[src/rtl/reg_writeback_queue_if.sv]
// Writeback bus bundle: ALU and long-latency result inputs, decode
// reservation, scoreboard/stall feedback and the register-file write port.
interface reg_writeback_queue_if #(
    parameter int DATA_WIDTH = 32,
    parameter int NUM_REGS   = 16,
    parameter int SEL_WIDTH  = 4
);
    logic                  alu_valid;
    logic [SEL_WIDTH-1:0]  alu_sel;
    logic [DATA_WIDTH-1:0] alu_data;
    logic                  long_valid;
    logic                  long_ready;
    logic [SEL_WIDTH-1:0]  long_sel;
    logic [DATA_WIDTH-1:0] long_data;
    logic                  reserve_en;
    logic [SEL_WIDTH-1:0]  reserve_sel;
    logic [NUM_REGS-1:0]   pending;
    logic                  stall_req;
    logic                  write_en;
    logic [SEL_WIDTH-1:0]  write_sel;
    logic [DATA_WIDTH-1:0] write_data;

    // Upstream pipeline / decode side
    modport master (
        output alu_valid, alu_sel, alu_data,
        output long_valid, long_sel, long_data,
        output reserve_en, reserve_sel,
        input  long_ready, pending, stall_req,
        input  write_en, write_sel, write_data
    );

    // Writeback queue side
    modport slave (
        input  alu_valid, alu_sel, alu_data,
        input  long_valid, long_sel, long_data,
        input  reserve_en, reserve_sel,
        output long_ready, pending, stall_req,
        output write_en, write_sel, write_data
    );
endinterface

[src/rtl/reg_writeback_queue.sv]
// Register-file writeback stage: ALU results win the single write port,
// long-latency results wait in an in-order FIFO, a scoreboard tracks
// registers still waiting on a long result, and a starvation counter
// forces a drain slot when the ALU keeps the queue blocked too long.
module reg_writeback_queue #(
    parameter int DATA_WIDTH   = 32,
    parameter int NUM_REGS     = 16,
    parameter int SEL_WIDTH    = 4,
    parameter int FIFO_DEPTH   = 4,
    parameter int STARVE_LIMIT = 8
) (
    input  logic                    clk,
    input  logic                    rst_n,
    reg_writeback_queue_if.slave    wb
);
    localparam int PTR_WIDTH = $clog2(FIFO_DEPTH);
    localparam int CNT_WIDTH = $clog2(FIFO_DEPTH + 1);
    localparam int STV_WIDTH = $clog2(STARVE_LIMIT + 1);

    logic [SEL_WIDTH-1:0]  fifo_sel_r  [FIFO_DEPTH];
    logic [DATA_WIDTH-1:0] fifo_data_r [FIFO_DEPTH];
    logic [PTR_WIDTH-1:0]  rd_ptr_r;
    logic [PTR_WIDTH-1:0]  wr_ptr_r;
    logic [CNT_WIDTH-1:0]  count_r;
    logic                  long_ready_r;
    logic [NUM_REGS-1:0]   pending_r;
    logic [STV_WIDTH-1:0]  starve_cnt_r;
    logic                  stall_req_r;
    logic                  write_en_r;
    logic [SEL_WIDTH-1:0]  write_sel_r;
    logic [DATA_WIDTH-1:0] write_data_r;

    logic                  fifo_empty_s;
    logic                  enq_s;
    logic                  deq_s;
    logic [SEL_WIDTH-1:0]  head_sel_s;
    logic [DATA_WIDTH-1:0] head_data_s;
    logic [CNT_WIDTH-1:0]  count_next_s;
    logic [NUM_REGS-1:0]   pending_next_s;
    logic [STV_WIDTH-1:0]  starve_next_s;
    logic                  stall_next_s;

    // Queue handshake: ALU always wins, queue head drains only on idle ALU cycles
    always_comb begin
        fifo_empty_s = (count_r == CNT_WIDTH'(0));
        enq_s        = wb.long_valid && long_ready_r;
        deq_s        = !wb.alu_valid && !fifo_empty_s;
        head_sel_s   = fifo_sel_r[rd_ptr_r];
        head_data_s  = fifo_data_r[rd_ptr_r];
        if (enq_s && !deq_s) begin
            count_next_s = count_r + CNT_WIDTH'(1);
        end else if (!enq_s && deq_s) begin
            count_next_s = count_r - CNT_WIDTH'(1);
        end else begin
            count_next_s = count_r;
        end
    end

    // Scoreboard update: dequeue clears, reservation sets and wins a tie; r0 never pends
    always_comb begin
        pending_next_s = pending_r;
        if (deq_s) begin
            pending_next_s[head_sel_s] = 1'b0;
        end else begin
            pending_next_s = pending_next_s;
        end
        if (wb.reserve_en && (wb.reserve_sel != SEL_WIDTH'(0))) begin
            pending_next_s[wb.reserve_sel] = 1'b1;
        end else begin
            pending_next_s = pending_next_s;
        end
        pending_next_s[0] = 1'b0;
    end

    // Starvation tracking: count ALU-won cycles with a waiting entry, pulse stall at the limit
    always_comb begin
        starve_next_s = STV_WIDTH'(0);
        stall_next_s  = 1'b0;
        if (wb.alu_valid && !fifo_empty_s) begin
            if (starve_cnt_r == STV_WIDTH'(STARVE_LIMIT - 1)) begin
                starve_next_s = STV_WIDTH'(0);
                stall_next_s  = 1'b1;
            end else begin
                starve_next_s = starve_cnt_r + STV_WIDTH'(1);
                stall_next_s  = 1'b0;
            end
        end else begin
            starve_next_s = STV_WIDTH'(0);
            stall_next_s  = 1'b0;
        end
    end

    // FIFO storage, pointers, occupancy and the registered not-full flag
    always_ff @(posedge clk or negedge rst_n) begin
        if (!rst_n) begin
            for (int i = 0; i < FIFO_DEPTH; i++) begin
                fifo_sel_r[i]  <= SEL_WIDTH'(0);
                fifo_data_r[i] <= DATA_WIDTH'(0);
            end
            rd_ptr_r     <= PTR_WIDTH'(0);
            wr_ptr_r     <= PTR_WIDTH'(0);
            count_r      <= CNT_WIDTH'(0);
            long_ready_r <= 1'b1;
        end else begin
            if (enq_s) begin
                fifo_sel_r[wr_ptr_r]  <= wb.long_sel;
                fifo_data_r[wr_ptr_r] <= wb.long_data;
                wr_ptr_r              <= wr_ptr_r + PTR_WIDTH'(1);
            end else begin
                wr_ptr_r <= wr_ptr_r;
            end
            if (deq_s) begin
                rd_ptr_r <= rd_ptr_r + PTR_WIDTH'(1);
            end else begin
                rd_ptr_r <= rd_ptr_r;
            end
            count_r      <= count_next_s;
            long_ready_r <= (count_next_s != CNT_WIDTH'(FIFO_DEPTH));
        end
    end

    // Scoreboard and starvation state registers
    always_ff @(posedge clk or negedge rst_n) begin
        if (!rst_n) begin
            pending_r    <= NUM_REGS'(0);
            starve_cnt_r <= STV_WIDTH'(0);
            stall_req_r  <= 1'b0;
        end else begin
            pending_r    <= pending_next_s;
            starve_cnt_r <= starve_next_s;
            stall_req_r  <= stall_next_s;
        end
    end

    // Write-port register: ALU result, else queue head, else idle holding sel/data
    always_ff @(posedge clk or negedge rst_n) begin
        if (!rst_n) begin
            write_en_r   <= 1'b0;
            write_sel_r  <= SEL_WIDTH'(0);
            write_data_r <= DATA_WIDTH'(0);
        end else if (wb.alu_valid) begin
            write_en_r   <= (wb.alu_sel != SEL_WIDTH'(0));
            write_sel_r  <= wb.alu_sel;
            write_data_r <= wb.alu_data;
        end else if (deq_s) begin
            write_en_r   <= (head_sel_s != SEL_WIDTH'(0));
            write_sel_r  <= head_sel_s;
            write_data_r <= head_data_s;
        end else begin
            write_en_r   <= 1'b0;
            write_sel_r  <= write_sel_r;
            write_data_r <= write_data_r;
        end
    end

    assign wb.long_ready = long_ready_r;
    assign wb.pending    = pending_r;
    assign wb.stall_req  = stall_req_r;
    assign wb.write_en   = write_en_r;
    assign wb.write_sel  = write_sel_r;
    assign wb.write_data = write_data_r;
endmodule

[src/flat_wrapper.sv]
// flat-port wrapper written by rule: the top's interface ports become plain ports
module reg_writeback_queue_flat 
#(
    parameter int DATA_WIDTH   = 32,
    parameter int NUM_REGS     = 16,
    parameter int SEL_WIDTH    = 4,
    parameter int FIFO_DEPTH   = 4,
    parameter int STARVE_LIMIT = 8
)
  (clk, rst_n, wb_alu_valid, wb_alu_sel, wb_alu_data, wb_long_valid, wb_long_sel, wb_long_data, wb_reserve_en, wb_reserve_sel, wb_long_ready, wb_pending, wb_stall_req, wb_write_en, wb_write_sel, wb_write_data);
  reg_writeback_queue_if #(.DATA_WIDTH(DATA_WIDTH), .NUM_REGS(NUM_REGS), .SEL_WIDTH(SEL_WIDTH)) wb_i ();
  input  logic clk;
  input  logic rst_n;
  input wire logic [$bits(wb_i.alu_valid)-1:0] wb_alu_valid;
  input wire logic [$bits(wb_i.alu_sel)-1:0] wb_alu_sel;
  input wire logic [$bits(wb_i.alu_data)-1:0] wb_alu_data;
  input wire logic [$bits(wb_i.long_valid)-1:0] wb_long_valid;
  input wire logic [$bits(wb_i.long_sel)-1:0] wb_long_sel;
  input wire logic [$bits(wb_i.long_data)-1:0] wb_long_data;
  input wire logic [$bits(wb_i.reserve_en)-1:0] wb_reserve_en;
  input wire logic [$bits(wb_i.reserve_sel)-1:0] wb_reserve_sel;
  output wire logic [$bits(wb_i.long_ready)-1:0] wb_long_ready;
  output wire logic [$bits(wb_i.pending)-1:0] wb_pending;
  output wire logic [$bits(wb_i.stall_req)-1:0] wb_stall_req;
  output wire logic [$bits(wb_i.write_en)-1:0] wb_write_en;
  output wire logic [$bits(wb_i.write_sel)-1:0] wb_write_sel;
  output wire logic [$bits(wb_i.write_data)-1:0] wb_write_data;
  assign wb_i.alu_valid = wb_alu_valid;
  assign wb_i.alu_sel = wb_alu_sel;
  assign wb_i.alu_data = wb_alu_data;
  assign wb_i.long_valid = wb_long_valid;
  assign wb_i.long_sel = wb_long_sel;
  assign wb_i.long_data = wb_long_data;
  assign wb_i.reserve_en = wb_reserve_en;
  assign wb_i.reserve_sel = wb_reserve_sel;
  assign wb_long_ready = wb_i.long_ready;
  assign wb_pending = wb_i.pending;
  assign wb_stall_req = wb_i.stall_req;
  assign wb_write_en = wb_i.write_en;
  assign wb_write_sel = wb_i.write_sel;
  assign wb_write_data = wb_i.write_data;
  reg_writeback_queue #(.DATA_WIDTH(DATA_WIDTH), .NUM_REGS(NUM_REGS), .SEL_WIDTH(SEL_WIDTH), .FIFO_DEPTH(FIFO_DEPTH), .STARVE_LIMIT(STARVE_LIMIT)) u_core (.clk(clk), .rst_n(rst_n), .wb(wb_i));
endmodule
[config.mk]
export PLATFORM = asap7
export DESIGN_NAME = reg_writeback_queue_flat
export DESIGN_NICKNAME = d
export VERILOG_FILES = /design/src/rtl/reg_writeback_queue_if.sv /design/src/rtl/reg_writeback_queue.sv /design/src/flat_wrapper.sv
export SDC_FILE = /design/constraint.sdc
export NUM_CORES = 1
export LEC_CHECK = 0
export ABC_CLOCK_PERIOD_IN_PS = 850
export BUFFER_PORTS_ARGS = -buffer_cell BUFx2_ASAP7_75t_R
export CORE_MARGIN = 2
export CORE_UTILIZATION = 33
export CORNER = WC
export DETAILED_ROUTE_END_ITERATION = 10
export SLEW_MARGIN = 20
export SYNTH_ARGS = -nofsm -noshare
export SYNTH_HDL_FRONTEND = slang
export SYNTH_SLANG_ARGS = --single-unit
export TNS_END_PERCENT = 50
[constraint.sdc]
# times in ps, capacitances in fF
create_clock -name clk -period 850 [get_ports clk]
set_clock_uncertainty 10 [all_clocks]
set_input_delay 85 -clock clk [delete_from_list [all_inputs] [get_ports clk]]
set_output_delay 85 -clock clk [all_outputs]
set_load 5 [all_outputs]
# Word level (Yosys, flattened, before mapping)
# Index checks and enable logic that the tools add are counted.
# op_classes
add_sub_neg	5
mul	0
n_div	0
n_lt_le_gt_ge	7
n_eq_ne	2
shift	0
n_mux	30
bitwise_logic	5
n_reduce_logical	18
# ops
op	n
$mux 32	5
$bwmux 128	1
$bmux 32 s2	1
$demux 32 s2	1
$mux 16	2
$mux 4	7
$and 16x16->16	1
$bwmux 16	1
$not 16->16	1
$or 16x16->16	1
$reduce_bool 4->1	3
$lt 4x5->1 const B	2
$logic_and 1x1->1	9
$bmux 4 s2	1
$demux 1 s4	2
$demux 4 s2	1
$ge 4x1->1 const B	2
$ge 3x3->1 const B	2
$mux 1	6
$mux 3	2
$not 2->3	2
$add 2x1->2 const B	2
$add 4x1->4 const B	1
$eq 4x3->1 const B	1
7 further kinds	10
# word_totals
regBits	209
latch_bits	0
ram_bits	0
romBits	0
input_bits	81
out_inout_bits	55
elab_cells	85
n_memories	0

# Logic depth before layout (Yosys ltp)
# Gate-level depths: netlist of the first run.
# depth
word_depth	13
depth_mapped	8
depth_no_buf	5

# Worst setup path before layout of the first run
# No wires, ideal clock.
# synth_path
path_type	reg2reg
from	register u_core.rd_ptr_r[0]
to	register u_core.pending_r[1], in the netlist u_core.wb.pending[1]
setup_time_ps	10.9
arrival_time_ps	420.2
required_ps	829.1
slack_ps	408.9
path_stages_with_launch	9
n_path_buf	3
synth_period_minus_slack_ps	441.1
cell_sequence	DFFASRHQNx1 -> BUFx12f -> BUFx12f -> INVx8 -> AOI211x1 -> OR4x1 -> OR4x1 -> AO32x1 -> BUFx3
# synth_between
elab_chain_cells	13
elab_cells_between_ends	14
cone_classes	2 x order compare; 7 x mux; 4 x bitwise; 1 x reduce/logical
# synth_rtl
item	line_no	rtl
from (decl)	reg_writeback_queue.sv:22	logic [PTR_WIDTH-1:0] rd_ptr_r;
from (signal assigned)	reg_writeback_queue.sv:113	rd_ptr_r <= rd_ptr_r + PTR_WIDTH'(1);
from (signal assigned)	reg_writeback_queue.sv:115	rd_ptr_r <= rd_ptr_r;
$not 2->3 (implied by the code) *	reg_writeback_queue.sv:48	head_sel_s = fifo_sel_r[rd_ptr_r];
$bmux 4 s2 *	reg_writeback_queue.sv:48	
$mux 4 (implied by the code) * (2 in series)	reg_writeback_queue.sv:48	
$lt 4x5->1 (implied by the code) or $ge 4x1->1 (tied branches)	reg_writeback_queue.sv:63	pending_next_s[head_sel_s] = 1'b0;
$logic_and 1x1->1 (implied by the code)	reg_writeback_queue.sv:63	
$mux 1 (implied by the code)	reg_writeback_queue.sv:63	
$demux 1 s4 *	reg_writeback_queue.sv:63	
$not 16->16 (no line) *	n/a	
$and 16x16->16 (no line) *	n/a	
$mux 16 *	reg_writeback_queue.sv:62	if (deq_s) begin
$or 16x16->16 (no line)	n/a	
$mux 16 *	reg_writeback_queue.sv:67	if (wb.reserve_en && (wb.reserve_sel != SEL_WIDTH'(0))) begin
via u_core.pending_next_s[1]	reg_writeback_queue.sv:39	logic [NUM_REGS-1:0] pending_next_s;
to (signal assigned)	reg_writeback_queue.sv:129	pending_r <= pending_next_s;
to (decl)	reg_writeback_queue.sv:26	logic [NUM_REGS-1:0] pending_r;
# The timed path passes the listed nets; every way through them passes the cells marked *. The select of a mux whose other input is x is not followed.
# A chain may end at the register's enable or synchronous reset.

# Final worst setup path of the first run
# layout_path
from	register u_core.rd_ptr_r[0]
to	register u_core.write_data_r[20], in the netlist u_core.wb.write_data[20]
# layout_between
elab_chain_cells	6
# layout_rtl
item	line_no	rtl
$not 2->3 (implied by the code)	reg_writeback_queue.sv:49	head_data_s = fifo_data_r[rd_ptr_r];
$bmux 32 s2	reg_writeback_queue.sv:49	
$mux 32 (implied by the code) (2 in series)	reg_writeback_queue.sv:49	
$mux 32	reg_writeback_queue.sv:145	end else if (deq_s) begin
$mux 32	reg_writeback_queue.sv:141	end else if (wb.alu_valid) begin
to (signal assigned)	reg_writeback_queue.sv:144	write_data_r <= wb.alu_data;
to (signal assigned)	reg_writeback_queue.sv:148	write_data_r <= head_data_s;
to (signal assigned)	reg_writeback_queue.sv:152	write_data_r <= write_data_r;
to (decl)	reg_writeback_queue.sv:31	logic [DATA_WIDTH-1:0] write_data_r;
# No other way between the ends. The select of a mux whose other input is x is not followed.

==> flow_metrics.env, run 1 <==
export IMPL_cts_buffers=15
export IMPL_crit_fanout=38
export IMPL_pwr_share_seq=0.362
export IMPL_fmax_mhz=1760
export IMPL_io_pins=136
export IMPL_pwr_share_comb=0.487
export IMPL_synth_top_area_cell="DFFASRHQNx1"
export IMPL_netlist_instances=1072
export IMPL_hpwl_mm=2.35
export IMPL_switching_share=0.370
export IMPL_port_buffers=134
export IMPL_setup_viol=0
export IMPL_fin_crit_sh=0.669
export IMPL_final_nets=1498
export IMPL_hold_class="input port to asynchronous set/reset pin"
export IMPL_peakVddDrop_mv=2.56
export IMPL_total_power_mw=1.24
export IMPL_critPathLaunchType="register"
export IMPL_areaGrowthSynthToFinish_pct=18.5
export IMPL_synth_warnings=1
export IMPL_postCtsSetupRepairBufs=0
export IMPL_cts_sinks=209
export IMPL_ys_ff_latch=209
export IMPL_die_height_um=25.6
export IMPL_antenna_left=0
export IMPL_cp_slowest_cell="DFFASRHQNx1"
export IMPL_wl_m3_mm=1.64
export IMPL_first_pass_iters=4
export IMPL_synth_top_area_frac=0.513
export IMPL_grt_ovfl_total=0
export IMPL_outcome="completed"
export IMPL_die_area_um2=657
export IMPL_die_x_um=25.6
export IMPL_clk_path_buf_depth=3
export IMPL_relSlewSlack=0.206
export IMPL_path_delay_family="buffers and inverters"
export IMPL_synth_area_per_cell_um2=0.144
export IMPL_final_cell_mix="209 x DFFASRHQNx1, 209 x TIEHIx1, 186 x BUFx2"
export IMPL_critPathMaxStageDelay_ps=138
export IMPL_routed_via_density=6.90
export IMPL_routed_via_count=10900
export IMPL_synth_simple_area_share=0.183
export IMPL_fin_tns_setup_ps=0
export IMPL_arrival_ps=664
export IMPL_final_layout_size_suffix_gt1_frac=0.311
export IMPL_required_ps=945
export IMPL_m4RoutedLength_um=344
export IMPL_cp_end_kind="register"
export IMPL_clk_insertion_delay_late_ps=121
export IMPL_synth_compound_area_share=0.213
export IMPL_synth_area_um2=155
export IMPL_dp_slack_ps=272
export IMPL_wirelength_mm=3.65
export IMPL_worst_slack_ps=281
export IMPL_grt_pass1_wl_mm=5.54
export IMPL_num_antenna_cells=0
export IMPL_final_util=0.399
export IMPL_drc=0
export IMPL_wl_m2_mm=1.54
export IMPL_powerDensity_nw_per_um2=6780
export IMPL_ys_types=32
export IMPL_crit_buf_inv=3
export IMPL_clkPwrFrac=0.152
export IMPL_finalHoldViolCount=0
export IMPL_root_buffer="BUFx8"
export IMPL_rows=79
export IMPL_gp_congestion=0.542
export IMPL_maxSlewViolCount=0
export IMPL_cts_htree_levels=1
export IMPL_yosysSeqAreaShare=0.513
export IMPL_cap_violations=0
export IMPL_drt_iter0_drc=273
export IMPL_core_area_um2=460
export IMPL_avgRoutedWirePerCell_um=2.30
export IMPL_leakage_nw=1620
export IMPL_grt_pass1_vias=9678
export IMPL_crit_path_cell_trace="BUFx5, BUFx16f, BUFx16f, NAND2x1, OA211x2, OR3x1, OA211x2, AO21x1"
export IMPL_cts_tree="built"
export IMPL_path_class="register to register"
export IMPL_worstMarginPinSlew_ps=254
export IMPL_synth_area_leaders="DFFASRHQNx1 51%, AO21x1 9.7%, OA211x2 7.8%, NAND2x1 4.8%, AND2x2 4.2%"
export IMPL_track_usage=0.0654
export IMPL_synth_xor_xnor_area_share=0.00519
export IMPL_yosys_area_share_adder=0
export IMPL_clk_pin_slew_ps=22
export IMPL_filler_cell_count=2238
export IMPL_switching_power_mw=0.460
export IMPL_initial_core_util=0.336
export IMPL_min_period_ps=569
export IMPL_synth_comb_area_leader="compound AO/OA/AOI/OAI gates"
export IMPL_p_int_mw=0.780
export IMPL_grt_max_degree=80
export IMPL_rsz0062_at_grt="false"
timing repair:
action | 4_1_cts | 5_1_grt
hold buffers | 44 | 0
hold endpoints to repair | 161 | 0
resized for setup | 0 | 0
flip-flops by register name, summed over array words and instances, names as in the netlist:
register and flops:
u_core.fifo_data_r 128, u_core.wb.stall_req 1, u_core.wb.long_ready 1, u_core.count_r 3, u_core.fifo_sel_r 16, u_core.wb.write_en 1
u_core.wb.pending 15, u_core.wb.write_data 32, u_core.wr_ptr_r 2, u_core.starve_cnt_r 4, u_core.rd_ptr_r 2, u_core.wb.write_sel 4
routing by layer:
metal	vias to the layer above	share of wire	track usage
M1	4032	-	-
M2	6199	0.42	0.165
M3	605	0.45	0.123
M4	94	0.094	0.0196
M5	0	0.032	0.0134
M6	0	0	0
M7	-	0	0
power by group through the flow:
stage,clock network (mW),logic (mW),registers (mW)
after floorplan,0,0.523,0.446
after global placement,0,0.587,0.454
after detailed placement,0,0.591,0.454
after CTS,0.192,0.597,0.450
after global routing,0.199,0.638,0.456
final,0.188,0.604,0.449
cell usage after synthesis (all sizes together):
library cell and number:
DFFASRHQN 209, AO21 172, INV 137, OA211 104, NAND2 85, BUF 82
AND2 78, NOR2 74, OR3 44, AND3 14, OA21 11, AND4 10
OAI21 9, AO32 8, OR2 7, OR4 6, AO211 4, AOI211 4
XNOR2 4, AO221 3, AO222 2, AO22 1, AOI21 1, TIEHI 1
TIELO 1, XOR2 1
area by class of cell:
| class | instances | area [um2] | share of cell area |
|---|---|---|---|
| tie cells | 210 | 9.19 | 0.0501 |
| repair buffers | 202 | 16.1 | 0.0881 |
| well taps | 158 | 4.61 | 0.0251 |
| multi-input cells | 642 | 62.0 | 0.338 |
| clock buffers | 19 | 5.03 | 0.0275 |
| inverters | 137 | 6.14 | 0.0335 |
| clock inverters | 7 | 0.889 | 0.00485 |
| flip-flops and latches | 209 | 79.2 | 0.432 |
path summary, 6_finish.rpt:
| check | start | end | slack (ps) | cells past startpoint |
|---|---|---|---|---|
| max | u_core.rd_ptr_r[0] | u_core.wb.write_data[20] | 281 | 8 |
| max reg2reg | u_core.rd_ptr_r[0] | u_core.wb.write_data[20] | 281 | 8 |
| max in group asynchronous | rst_n | u_core.fifo_data_r[8] | 592 | 3 |
| min | rst_n | u_core.wb.pending[9] | 5 | 2 |
| min reg2reg | u_core.wb.pending[6] | u_core.wb.pending[6] | 72 | 1 |
| min in group clk | wb_long_data[16] | u_core.fifo_data_r[48] | 16 | 3 |
kinds of logic after synthesis:
kind of cell    count (synthesis)
compound gates                319
xor+xnor                        5
buf+inv                       219
flops                         209
other cells                     2
simple gates                  318
through the flow:
stage               cell area [um2]  std cells  hold WS (ps)
floorplan                       164       1280          32.2
global placement                172       1506          73.4
detailed placement              172       1506          72.7
CTS                             182       1576          2.10
global route                    183       1584          1.94
finish                          183       1584          5.38
No activity file was read; power rests on OpenSTA's default activity.
==> run 2: changes to the inputs <==
--- a/config.mk
+++ b/config.mk
@@ -5,7 +5,7 @@
 export SDC_FILE = /design/constraint.sdc
 export NUM_CORES = 1
 export LEC_CHECK = 0
-export ABC_CLOCK_PERIOD_IN_PS = 850
+export ABC_CLOCK_PERIOD_IN_PS = 510
 export BUFFER_PORTS_ARGS = -buffer_cell BUFx2_ASAP7_75t_R
 export CORE_MARGIN = 2
 export CORE_UTILIZATION = 33
==> constraint.sdc (replaced) <==
# times in ps, capacitances in fF
create_clock -name clk -period 510 [get_ports clk]
set_clock_uncertainty 10 [all_clocks]
set_input_delay 51 -clock clk [delete_from_list [all_inputs] [get_ports clk]]
set_output_delay 51 -clock clk [all_outputs]
set_load 5 [all_outputs]
==> flow_metrics.env, run 2 (same netlist as run 1, synthesis figures left out) <==
export IMPL_outcome="completed"
export IMPL_maxSlewViolCount=0
export IMPL_avgRoutedWirePerCell_um=2.31
export IMPL_cts_tree="built"
export IMPL_path_class="register to register"
export IMPL_cap_violations=0
export IMPL_fmax_mhz=2110
export IMPL_critPathLaunchType="register"
export IMPL_peakVddDrop_mv=4.75
export IMPL_hold_buffers=125
export IMPL_m4RoutedLength_um=316
export IMPL_finalHoldViolCount=0
export IMPL_pwr_share_comb=0.493
export IMPL_switching_power_mw=0.765
export IMPL_die_height_um=25.6
export IMPL_postCtsSetupRepairBufs=0
export IMPL_track_usage=0.0693
export IMPL_io_pins=136
export IMPL_arrival_ps=573
export IMPL_wirelength_mm=3.87
export IMPL_clkPwrFrac=0.145
export IMPL_hold_class="input port to register"
export IMPL_clk_pin_slew_ps=21
export IMPL_fin_tns_setup_ps=0
export IMPL_root_buffer="BUFx8"
export IMPL_powerDensity_nw_per_um2=10900
export IMPL_switching_share=0.370
export IMPL_fin_crit_sh=0.931
export IMPL_cp_end_kind="register"
export IMPL_pwr_share_seq=0.361
export IMPL_num_antenna_cells=0
export IMPL_clk_insertion_delay_late_ps=116
export IMPL_cts_buffers=15
export IMPL_grt_pass1_wl_mm=5.88
export IMPL_required_ps=609
export IMPL_routed_via_density=6.83
export IMPL_rows=79
export IMPL_min_period_ps=475
export IMPL_port_buffers=134
export IMPL_cts_sinks=209
export IMPL_largest_register_ffs=128
export IMPL_wl_m3_mm=1.82
export IMPL_mostFrequentLayoutCell="BUFx2"
export IMPL_leakage_nw=1700
export IMPL_areaGrowthSynthToFinish_pct=22.4
export IMPL_routed_via_count=11500
export IMPL_drc=0
export IMPL_initial_core_util=0.336
export IMPL_grt_max_degree=57
export IMPL_hpwl_mm=2.56
export IMPL_total_power_mw=2.07
export IMPL_die_area_um2=657
export IMPL_setup_viol=0
export IMPL_clk_path_buf_depth=3
export IMPL_rsz0062_at_grt="false"
export IMPL_filler_cell_count=2322
export IMPL_gp_congestion=0.550
export IMPL_p_int_mw=1.30
export IMPL_die_x_um=25.6
export IMPL_grt_ovfl_total=0
export IMPL_worstMarginPinSlew_ps=173
export IMPL_core_area_um2=460
export IMPL_cts_htree_levels=1
export IMPL_final_nets=1592
export IMPL_first_pass_iters=4
export IMPL_drt_iter0_drc=220
export IMPL_wl_m2_mm=1.61
export IMPL_relSlewSlack=0.458
export IMPL_final_layout_size_suffix_gt1_frac=0.352
export IMPL_grt_pass1_vias=10300
export IMPL_largest_register="u_core.fifo_data_r"
export IMPL_antenna_left=0
export IMPL_crit_fanout=21
export IMPL_final_cell_mix="275 x BUFx2, 209 x DFFASRHQNx1, 209 x TIEHIx1"
run 2: changes by cell type in the layout (fill, tap and decap cells not counted), moves of 2 or more:
cell and change:
BUFx10 -3, BUFx8 +2, BUFx6f +3, BUFx16f -2
INVx4 -2, BUFx2 +89, BUFx3 +5
run 2: layout make-up:
class,count,area (um2),area share
Tie cell,210,9.19,0.0486
Timing Repair Buffer,296,22.7,0.120
Clock buffer,20,5.07,0.0268
Sequential cell,209,79.2,0.419
Inverter,137,6.14,0.0324
Clock inverter,4,0.292,0.00154
Tap cell,158,4.61,0.0244
Multi-Input combinational cell,642,62.0,0.328
run 2: final timing paths:
path                                       from                     to  slack [ps]  cells past startpoint
hold / removal                wb_reserve_sel[0]   u_core.wb.pending[9]           4                      4
max in group asynchronous                 rst_n   u_core.wb.long_ready         388                      4
setup / recovery             u_core.rd_ptr_r[1]  u_core.wb.pending[14]          35                      6
min in group asynchronous                 rst_n   u_core.wb.pending[8]          17                      4
hold reg to reg            u_core.wb.pending[7]   u_core.wb.pending[7]          72                      1
setup reg to reg             u_core.rd_ptr_r[1]  u_core.wb.pending[14]          35                      6
run 2: through the flow:
stage                     area [um2]  std cells  hold slack [ps]  utilization  setup slack, ps
final                            189       1676             3.60        0.412             35.2
after floorplan                  164       1280            -1.84            -             68.9
after detailed placement         175       1526             68.1        0.380             55.7
after CTS                        189       1675            0.468        0.411             36.6
after global placement           175       1526             67.1        0.380             60.3
after global routing             189       1676             2.17        0.412             19.4
run 2: power by group through the flow:
stage / Clock (mW) / Combinational [mW] / Sequential (mW)
final: 0.301 / 1.02 / 0.746
after global routing: 0.316 / 1.08 / 0.757
after CTS: 0.305 / 1.03 / 0.747
after detailed placement: 0 / 1.00 / 0.754
after global placement: 0 / 0.998 / 0.753
after floorplan: 0 / 0.871 / 0.744
run 2: per-layer routing:
layer | share of wire | track usage | vias up
M1 | - | - | 4218
M2 | 0.42 | 0.171 | 6536
M3 | 0.47 | 0.139 | 600
M4 | 0.082 | 0.0147 | 98
M5 | 0.029 | 0.0137 | 0
M6 | 0 | 0 | 0
M7 | 0 | 0 | -
run 2: worst max-delay path, stage by stage (launching register included):
cell         delay (ps)
DFFASRHQNx1         104
BUFx2                81
OA211x2              89
OR2x2                55
OR3x1                49
AO32x1               46
BUFx2                29
